===== src/rtl/ascon_pkg.sv =====
// Shared definitions for the Ascon-128 input loader: FSM state encoding,
// field widths and the words-per-field helper.
package ascon_pkg;

  // Loader FSM states (plain constants so older tools accept the encoding).
  localparam logic [2:0] S_KEY   = 3'd0;
  localparam logic [2:0] S_NONCE = 3'd1;
  localparam logic [2:0] S_AD    = 3'd2;
  localparam logic [2:0] S_PT    = 3'd3;
  localparam logic [2:0] S_OUT   = 3'd4;

  // Widths of the fields handed to the Ascon-128 core.
  localparam int KEY_W   = 128;
  localparam int NONCE_W = 128;
  localparam int AD_W    = 64;
  localparam int PT_W    = 64;

  // Number of stream words needed to fill a field of field_w bits.
  function automatic int words_per_field(input int field_w, input int dw);
    return field_w / dw;
  endfunction

endpackage


===== src/rtl/ascon_field_shift.sv =====
// One field register of the loader. Each write stores a single stream word
// at the given slot, slot 0 being the most-significant word of the field.
module ascon_field_shift #(
  parameter int W  = 128,
  parameter int DW = 32,
  parameter int CW = 2
) (
  input  logic          clk,
  input  logic          rst_n,
  input  logic          we_i,
  input  logic [CW-1:0] slot_i,
  input  logic [DW-1:0] data_i,
  output logic [W-1:0]  field_o
);

  localparam int NW = W / DW;

  logic [W-1:0] field_q;

  // Word-granular write into the addressed slot, MS word first.
  always_ff @(posedge clk or negedge rst_n) begin
    // NOTE: the field registers are reset on purpose: the core must never see
    // words of a discarded frame after a reset.
    if (!rst_n) begin
      field_q <= '0;
    end else if (we_i) begin
      for (int i = 0; i < NW; i++) begin
        if (slot_i == CW'(i)) begin
          field_q[W-1-DW*i -: DW] <= data_i;
        end
      end
    end
  end

  assign field_o = field_q;

endmodule


===== src/rtl/ascon_in_loader.sv =====
// Word-serial input stage for the Ascon-128 encrypt core. Assembles key,
// nonce, associated data and plaintext from a valid/ready word stream and
// presents them as one parallel frame on a second valid/ready handshake.
// Optional feature: define ASCON_LOADER_KEY_REUSE_EN to add the KEY_REUSE
// input, which lets a frame skip the key once a key has been loaded.
module ascon_in_loader
  import ascon_pkg::*;
#(
  parameter int DW = 32
) (
  input  logic          CLK,
  input  logic          RST_N,
  input  logic          IN_VALID,
  output logic          IN_READY,
  input  logic [DW-1:0] IN_DATA,
  output logic          OUT_VALID,
  input  logic          OUT_READY,
`ifdef ASCON_LOADER_KEY_REUSE_EN
  input  logic          KEY_REUSE,
`endif
  output logic [127:0]  SK,
  output logic [127:0]  N,
  output logic [63:0]   A,
  output logic [63:0]   P
);

  if (DW != 32 && DW != 64) begin : g_dw_check
    $error("ascon_in_loader: DW must be 32 or 64");
  end

  localparam int CNT_W = $clog2(words_per_field(KEY_W, DW));

  localparam logic [CNT_W-1:0] KEY_LAST   = CNT_W'(words_per_field(KEY_W, DW) - 1);
  localparam logic [CNT_W-1:0] NONCE_LAST = CNT_W'(words_per_field(NONCE_W, DW) - 1);
  localparam logic [CNT_W-1:0] AD_LAST    = CNT_W'(words_per_field(AD_W, DW) - 1);
  localparam logic [CNT_W-1:0] PT_LAST    = CNT_W'(words_per_field(PT_W, DW) - 1);

  logic [2:0]       state_q, state_d;
  logic [CNT_W-1:0] cnt_q, cnt_d;
  logic             key_loaded_q, key_loaded_d;

  logic             accept;
  logic             reuse_hit;
  logic             we_key, we_nonce, we_ad, we_pt;
  logic [CNT_W-1:0] slot;

  assign IN_READY  = (state_q != S_OUT);
  assign OUT_VALID = (state_q == S_OUT);
  assign accept    = IN_VALID && IN_READY;

  // A key-reuse request only matters on the first word of a frame and only
  // once a key is actually held in SK.
`ifdef ASCON_LOADER_KEY_REUSE_EN
  assign reuse_hit = (cnt_q == '0) && KEY_REUSE && key_loaded_q;
`else
  assign reuse_hit = 1'b0;
`endif

  // Next-state, word counter and field write-enable decode.
  always_comb begin
    // NOTE: every signal driven here gets a default first, so no path leaves
    // one unassigned and no latch is inferred; blocking assignments are right
    // in combinational logic, the registers below use non-blocking ones.
    state_d      = state_q;
    cnt_d        = cnt_q;
    key_loaded_d = key_loaded_q;
    we_key       = 1'b0;
    we_nonce     = 1'b0;
    we_ad        = 1'b0;
    we_pt        = 1'b0;
    slot         = cnt_q;

    case (state_q)
      S_KEY: begin
        if (accept) begin
          if (reuse_hit) begin
            // The word is nonce word 0; SK keeps the previously loaded key.
            we_nonce = 1'b1;
            slot     = '0;
            state_d  = S_NONCE;
            cnt_d    = CNT_W'(1);
          end else begin
            we_key = 1'b1;
            if (cnt_q == KEY_LAST) begin
              state_d      = S_NONCE;
              cnt_d        = '0;
              key_loaded_d = 1'b1;
            end else begin
              cnt_d = cnt_q + 1'b1;
            end
          end
        end
      end

      S_NONCE: begin
        if (accept) begin
          we_nonce = 1'b1;
          if (cnt_q == NONCE_LAST) begin
            state_d = S_AD;
            cnt_d   = '0;
          end else begin
            cnt_d = cnt_q + 1'b1;
          end
        end
      end

      S_AD: begin
        if (accept) begin
          we_ad = 1'b1;
          if (cnt_q == AD_LAST) begin
            state_d = S_PT;
            cnt_d   = '0;
          end else begin
            cnt_d = cnt_q + 1'b1;
          end
        end
      end

      S_PT: begin
        if (accept) begin
          we_pt = 1'b1;
          if (cnt_q == PT_LAST) begin
            state_d = S_OUT;
            cnt_d   = '0;
          end else begin
            cnt_d = cnt_q + 1'b1;
          end
        end
      end

      S_OUT: begin
        if (OUT_READY) begin
          state_d = S_KEY;
          cnt_d   = '0;
        end
      end

      default: begin
        state_d = S_KEY;
        cnt_d   = '0;
      end
    endcase
  end

  // FSM, word counter and key_loaded registers.
  always_ff @(posedge CLK or negedge RST_N) begin
    if (!RST_N) begin
      state_q      <= S_KEY;
      cnt_q        <= '0;
      key_loaded_q <= 1'b0;
    end else begin
      state_q      <= state_d;
      cnt_q        <= cnt_d;
      key_loaded_q <= key_loaded_d;
    end
  end

  ascon_field_shift #(.W(KEY_W), .DW(DW), .CW(CNT_W)) u_key (
    .clk     (CLK),
    .rst_n   (RST_N),
    .we_i    (we_key),
    .slot_i  (slot),
    .data_i  (IN_DATA),
    .field_o (SK)
  );

  ascon_field_shift #(.W(NONCE_W), .DW(DW), .CW(CNT_W)) u_nonce (
    .clk     (CLK),
    .rst_n   (RST_N),
    .we_i    (we_nonce),
    .slot_i  (slot),
    .data_i  (IN_DATA),
    .field_o (N)
  );

  ascon_field_shift #(.W(AD_W), .DW(DW), .CW(CNT_W)) u_ad (
    .clk     (CLK),
    .rst_n   (RST_N),
    .we_i    (we_ad),
    .slot_i  (slot),
    .data_i  (IN_DATA),
    .field_o (A)
  );

  ascon_field_shift #(.W(PT_W), .DW(DW), .CW(CNT_W)) u_pt (
    .clk     (CLK),
    .rst_n   (RST_N),
    .we_i    (we_pt),
    .slot_i  (slot),
    .data_i  (IN_DATA),
    .field_o (P)
  );

endmodule


===== config.mk =====
export PLATFORM = asap7
export DESIGN_NAME = ascon_in_loader
export DESIGN_NICKNAME = d
export VERILOG_FILES = /design/src/rtl/ascon_pkg.sv /design/src/rtl/ascon_field_shift.sv /design/src/rtl/ascon_in_loader.sv
export SDC_FILE = /design/constraint.sdc
export NUM_CORES = 1
export LEC_CHECK = 0
export BUFFER_PORTS_ARGS = -buffer_cell BUFx2_ASAP7_75t_R
export CORE_MARGIN = 2
export CORE_UTILIZATION = 35
export CORNER = TC
export CTS_CLUSTER_DIAMETER = 10
export DETAILED_ROUTE_END_ITERATION = 10
export GPL_ROUTABILITY_DRIVEN = 0
export SYNTH_ARGS = -nofsm -noshare
export SYNTH_HDL_FRONTEND = slang
export SYNTH_SLANG_ARGS = --single-unit

===== constraint.sdc =====
# times in ps, capacitances in fF
create_clock -name CLK -period 280 [get_ports CLK]
set_input_delay 14 -clock CLK [delete_from_list [all_inputs] [get_ports CLK]]
set_output_delay 14 -clock CLK [all_outputs]
set_load 10 [all_outputs]

==> results.yml, run 1 <==
synth:
  synth_area_um2: 252
  synthAdderAreaFrac_pct: 0
  synthDistinctLibCells: 27
  synthSimpleGateAreaFrac_pct: 14.5
  yosys.area_share.xor_xnor_pct: 0.0636
  ys_ff_latch: 389
  ys_top_cells_by_area: "DFFASRHQNx1, OA21x2, NAND2x1"
  yosys-top-cells-count: "DFFASRHQNx1, INVx1, NAND2x1"
  synth.avg_cell_area_um2: 0.148
  yosys.area.top_type_share_pct: 58.5
  synth_flop_cell: "DFFASRHQNx1"
  synthArstFlopShare_pct: 100
  synth-compound-area-share_pct: 14.7
  synth_cells: 1709
  ys_warn_count: 1
  synthDominantAreaCellType: "DFFASRHQNx1"
  ys_seq_area_share_pct: 58.5
  synth_comb_area_leader: "compound AO/OA/AOI/OAI gates"
setup_path:
  rr_startpoint: "state_q[1]"
  cp.arrival_ps: 370
  path_class: "flop to flop"
  crit_chain: "BUFx3 -> NAND2x2 -> OR5x1 -> BUFx6f -> BUFx6f -> NAND2x1 -> OA21x2"
  required_ps: 359
  critical_path_buf_inv_count: 3
  cpLargestDelayFamily: "buffers and inverters"
  max_stage_delay_ps: 75
  cp-startpoint: "state_q[1]"
  critical-path-slowest-cell: "DFFASRHQNx1"
  critical_path.most_common_cell: "BUFx6f"
  cp_max_fo: 17
  startpoint_type: "flop"
  end_kind: "flop"
drt:
  top_layer: "M5"
  dr.pass1.iters: 4
  via_count: 18900
  via_per_inst: 6.50
  totalWireLength_mm: 7.65
  wl_per_cell_um: 2.63
  first_iter_violations: 422
  m2_length_mm: 2.65
  drc: 0
  wl_m4_um: 890
  dr_wl_m3_mm: 3.77
  final_antenna_net_count: 0
timing:
  setup_tns_ps: -631
  finalHoldViolations: 0
  grt_setup_unrepaired: "yes"
  finalMaxSlewViolations: 0
  finalSetupViolations: 89
  post-route-period-util_pct: 104
  worst_pin_slew_ps: 113
  max_slew_margin_pct: 64.8
  max_freq_mhz: 3430
  whs_ps: 3.35
  skew_ps: 9.58
  fin_crit_ps: 291
  setup_slack_ps: -11.4
cells_and_area:
  area_growth_pct: 31.3
  fin_nets: 2678
  drive_gt1_share_pct: 35.3
  fin_util_pct: 46.7
  diodes: 0
  design_area_um2: 331
  stdcell_count: 2906
global_routing:
  grt_overflow: 0
  grt_pass1_vias: 16800
  grt_first_pass_wirelength_mm: 10.7
  grt_max_degree: 58
  grt_usage_pct: 8.98
cts:
  cts_buffers: 26
  cts_tree: "done"
  clk_latency_ps: 97
  cts_sinks: 389
  cts_buffer_depth: 3
  cts-root-buf: "BUFx8"
  htreeDepth: 1
  clk_pin_slew_worst_paths_ps: 19
pwr:
  p_per_area_nw_per_um2: 33700
  ir_drop_mv: 14.5
  total_leakage_power_nw: 238
  power_mw: 11.2
flow_run:
  maxCapViolations: 0
floorplan:
  fp-row-count: 98
  start_util_pct: 35.6
  die-area_um2: 952
  num_io_pins: 422
  die_w_um: 30.8
  core_um2: 709
  die_h_um: 30.8
placed_design:
  place_ws_ps: -5.44
  post-dp-hpwl_mm: 5.37
  post-place-cells: 2710
  placed_area_um2: 302
  port_buffers: 421
outcome:
  violations: "negative setup slack"
  status: "finished with violations"
worst_hold_path:
  hold_path_class: "input pin to asynchronous set/reset pin"
-- timing repair --
| action | 4_1_cts | 5_1_grt |
|---|---|---|
| setup buffers | 9 | 14 |
| endpoints found under the hold margin | 676 | 1 |
| hold buffers | 113 | 1 |
| pin swaps | 2 | 13 |
| gates cloned | 1 | 13 |
| endpoints found under the setup margin | 72 | 224 |
-- path summary, 6_finish.rpt --
kind / end / slack (ps) / cells after the start
setup / recovery: u_key.field_o[7] / -11 / 7
hold / removal: u_key.field_o[6] / 3 / 5
setup reg to reg: u_key.field_o[7] / -11 / 7
hold reg to reg: u_nonce.field_o[61] / 70 / 2
max in group asynchronous: u_key.field_o[31] / 219 / 5
min in group CLK: u_key.field_o[126] / 13 / 5
-- placed cells by master, fill, tap and decap left out, types with 2 or more instances in the layout --
| cell | n |
|---|---|
| BUFx3 | 38 |
| OR3x1 | 2 |
| NAND2x2 | 35 |
| AND3x1 | 36 |
| NAND2x1 | 164 |
| INVx2 | 3 |
| TIEHIx1 | 389 |
| INVx1 | 388 |
| BUFx16f | 24 |
| AND2x4 | 3 |
| BUFx12f | 19 |
| NOR2x1 | 160 |
| BUFx8 | 8 |
| BUFx2 | 534 |
| OA21x2 | 193 |
| INVx4 | 2 |
| BUFx10 | 5 |
| AO21x1 | 187 |
| CKINVDCx8 | 2 |
| AND4x2 | 2 |
| INVx3 | 2 |
| DFFASRHQNx1 | 389 |
| BUFx4f | 6 |
| OR5x2 | 2 |
| BUFx4 | 2 |
| AO21x2 | 8 |
| OR5x1 | 3 |
| BUFx6f | 38 |
-- layer usage --
| metal | vias up | track usage (%) |
|---|---|---|
| M1 | 6562 | - |
| M2 | 10600 | 19.5 |
| M3 | 1358 | 18.6 |
| M4 | 308 | 3.35 |
| M5 | 0 | 2.47 |
| M6 | 0 | 0 |
| M7 | - | 0 |
-- cell families (layout without fill, tap and decap cells) --
kind of cell | after synthesis | in the layout
other | 1 | 389
XOR/XNOR | 1 | 1
buffers and inverters | 514 | 1077
flip-flops | 389 | 389
AND/OR/NAND/NOR | 414 | 414
AO/OA/AOI/OAI | 390 | 390
-- final cells by class --
| type | instances | area (um2) |
|---|---|---|
| multi-input cells | 805 | 76.3 |
| well taps | 246 | 7.17 |
| flip-flops and latches | 389 | 147 |
| inverters | 391 | 17.1 |
| clock inverters | 11 | 1.90 |
| clock buffers | 35 | 9.51 |
| fillers | 3594 | 377 |
| tie cells | 389 | 17.0 |
| repair buffers | 640 | 54.7 |
-- power breakdown --
part | internal (mW) | switching, mW
Clock | 0.740 | 0.644
Combinational | 2.02 | 4.34
Sequential | 2.81 | 0.596
-- registers in the layout, indices dropped and copies added, names as in the netlist --
register and count:
u_key.field_o 128, u_nonce.field_o 128, u_ad.field_o 64, u_pt.field_o 64
state_q 3, cnt_q 2
-- worst register-to-register path, stage by stage, from the launching register on --
cell and delay, ps:
DFFASRHQNx1 75, BUFx3 31, NAND2x2 11, OR5x1 51, BUFx6f 28, BUFx6f 30
NAND2x1 24, OA21x2 23
No activity file was read; power rests on OpenSTA's default activity.
==> inputs of run 2 (changes only) <==
--- a/config.mk
+++ b/config.mk
@@ -14,4 +14,6 @@
 export GPL_ROUTABILITY_DRIVEN = 0
 export SYNTH_ARGS = -nofsm -noshare
 export SYNTH_HDL_FRONTEND = slang
+export SYNTH_HIERARCHICAL = 1
+export SYNTH_MINIMUM_KEEP_SIZE = 0
 export SYNTH_SLANG_ARGS = --single-unit
==> run 2 against run 1 <==
Against the previous run:
- wire length is 20% higher
- total power rose by 4.4%
- sequential share of layout area shrank 0.23 points
- die area up 2.1%
- flip-flop and latch count is the same
- maximum frequency increased by 5.8%
- clock skew decreased by 1.1 ps
- via count rose by 14%
- register-to-register slack better by 16 ps
- the run now ends clean
- area after synthesis is 2.4% higher
==> results.yml, run 2 <==
timing:
  fin_crit_ps: 275
  grt_setup_unrepaired: "yes"
  worst_pin_slew_ps: 222
  max_slew_margin_pct: 30.8
  setup_tns_ps: 0
  max_freq_mhz: 3630
  finalMaxSlewViolations: 0
  skew_ps: 8.44
  post-route-period-util_pct: 98.3
  finalSetupViolations: 0
  finalHoldViolations: 0
synth:
  synth_flop_cell: "DFFASRHQNx1"
  ys_seq_area_share_pct: 57.1
  synthDistinctLibCells: 28
  synthDominantAreaCellType: "DFFASRHQNx1"
  synth_cells: 1740
  synth.avg_cell_area_um2: 0.149
  ys_ff_latch: 389
  yosysMostFrequentCell: "INVx1"
  yosys-top-cells-count: "INVx1, DFFASRHQNx1, OA21x2"
  synthArstFlopShare_pct: 100
  ys_warn_count: 36
  ys_top_cells_by_area: "DFFASRHQNx1, OA21x2, INVx1"
  synth_area_um2: 258
  yosys.area.top_type_share_pct: 57.1
worst_hold_path:
  hold_path_class: "input pin to flop"
floorplan:
  num_io_pins: 422
  die_w_um: 31.2
  die_h_um: 31.2
  start_util_pct: 35.3
  core_um2: 732
  fp-row-count: 100
  die-area_um2: 972
drt:
  dr.pass1.iters: 4
  via_per_inst: 7.37
  first_iter_violations: 616
  totalWireLength_mm: 9.18
  via_count: 21500
  final_antenna_net_count: 0
  wl_per_cell_um: 3.15
  drc: 0
cells_and_area:
  design_area_um2: 333
  layout_common_cells: "BUFx2, INVx1, DFFASRHQNx1, TIEHIx1, OA21x2"
  stdcell_count: 2917
  fin_nets: 2682
  diodes: 0
  drive_gt1_share_pct: 38.4
  layout_commonest_cell: "BUFx2"
  fill_cells: 3650
  area_growth_pct: 28.8
cts:
  cts_buffer_depth: 3
  cts_tree: "done"
  cts_buffers: 26
  cts-root-buf: "BUFx8"
  cts_sinks: 389
  clk_pin_slew_worst_paths_ps: 16
  clk_latency_ps: 96
  htreeDepth: 1
setup_path:
  startpoint_type: "flop"
  crit_chain: "BUFx3 -> AND4x2 -> BUFx3 -> AND4x1 -> AO21x1"
  critical_path.most_common_cell: "BUFx3"
  path_class: "flop to flop"
  cp_max_fo: 22
  cp.arrival_ps: 348
  critical-path-slowest-cell: "DFFASRHQNx1"
  required_ps: 353
  max_stage_delay_ps: 65
  end_kind: "flop"
global_routing:
  grt_pass1_vias: 18600
  grt_usage_pct: 10.8
  grt_max_degree: 79
  grt_overflow: 0
  grt_first_pass_wirelength_mm: 12.7
flow_run:
  maxCapViolations: 0
placed_design:
  post-place-cells: 2742
  port_buffers: 421
  placed_area_um2: 310
  post-dp-hpwl_mm: 6.08
pwr:
  total_leakage_power_nw: 232
  ir_drop_mv: 16.6
  p_per_area_nw_per_um2: 35000
outcome:
  status: "complete, no violations"
## run 2: cell types whose count changed after synthesis, moves of 5 or more
cell,delta
NAND2x1,-197
AO21x2,+108
OR4x1,+127
BUFx2,+40
OR3x1,+62
AND4x1,+131
AND3x1,-33
BUFx3,-10
AO21x1,-106
NOR2x1,-93
BUFx6f,-8
OR5x1,-5
## run 2: repair_timing
action,in CTS,in global routing
hold buffers,110,0
gates cloned,0,3
pin swaps,1,5
setup buffers,4,10
endpoints found under the setup margin,36,212
endpoints found under the hold margin,650,0
## run 2: routing by layer
metal	share of wire, %	wire length [um]	track usage [%]	vias up
M2	36	3300	25.1	12100
M1	-	-	-	7101
M3	48	4410	21.8	1950
M6	0	0	0	0
M5	3.8	348	2.31	0
M7	0	0	0	-
M4	12	1120	3.56	301
## run 2: final timing paths
check                      slack (ps)               from                    to  depth (start not counted)
min in group asynchronous          14              RST_N  u_nonce/field_o[101]                          6
setup / recovery                    5         state_q[1]   u_nonce/field_o[56]                          5
setup reg to reg                    5         state_q[1]   u_nonce/field_o[56]                          5
hold reg to reg                    70  u_key/field_o[42]     u_key/field_o[42]                          2
hold / removal                      7          OUT_READY              cnt_q[0]                          6
max in group asynchronous         134              RST_N     u_key/field_o[26]                          7
## run 2: area by class of cell
cell class	count	area (um2)	area share (%)
timing repair inverter	1	0.0875	0.0263
timing repair buffer	634	51.8	15.6
multi-input combinational	803	79.8	24.0
sequential	389	147	44.3
clock buffer	38	9.56	2.87
tap	251	7.32	2.20
tie	389	17.0	5.11
clock inverter	10	2.00	0.600
inverter	402	17.9	5.39
## run 2: logic make-up (layout without fill, tap and decap cells)
kind of cell              after synthesis  after routing  synth area share (%)
DFF                                   389            389                  57.1
buffers and inverters                 543           1085                  12.1
and+or+nand+nor                       411            411                  15.6
xor gates and xnor gates                2              2                 0.135
AOI/OAI and AO/OA                     390            390                  15.0
other                                   5            389                0.0846
## run 2: report_power, final
part | total, mW | leakage (nW) | switching [mW] | internal [mW]
combinational | 7.07 | 147 | 5.08 | 1.99
sequential | 3.19 | 68.1 | 0.321 | 2.87
clock | 1.39 | 16.5 | 0.658 | 0.737
total | 11.7 | 232 | 6.06 | 5.60
## run 2: critical path, delay by kind of cell (launching register included)
kind	cells	cell delay (ps)
AO/OA/AOI/OAI	1	17
buffers and inverters	2	72
flip-flops	1	65
AND/OR/NAND/NOR	2	92
## run 2: stage by stage
step,hold slack [ps],worst slack (ps),power (mW),util [%]
finish,7.12,4.69,11.7,45.5
global route,2.88,-5.58,11.9,45.5
CTS,1.11,-1.06,11.6,45.2
detailed placement,32.3,-8.40,10.2,42.4
global placement,33.8,-12.1,10.2,42.4
floorplan,-7.16,4.71,8.65,-
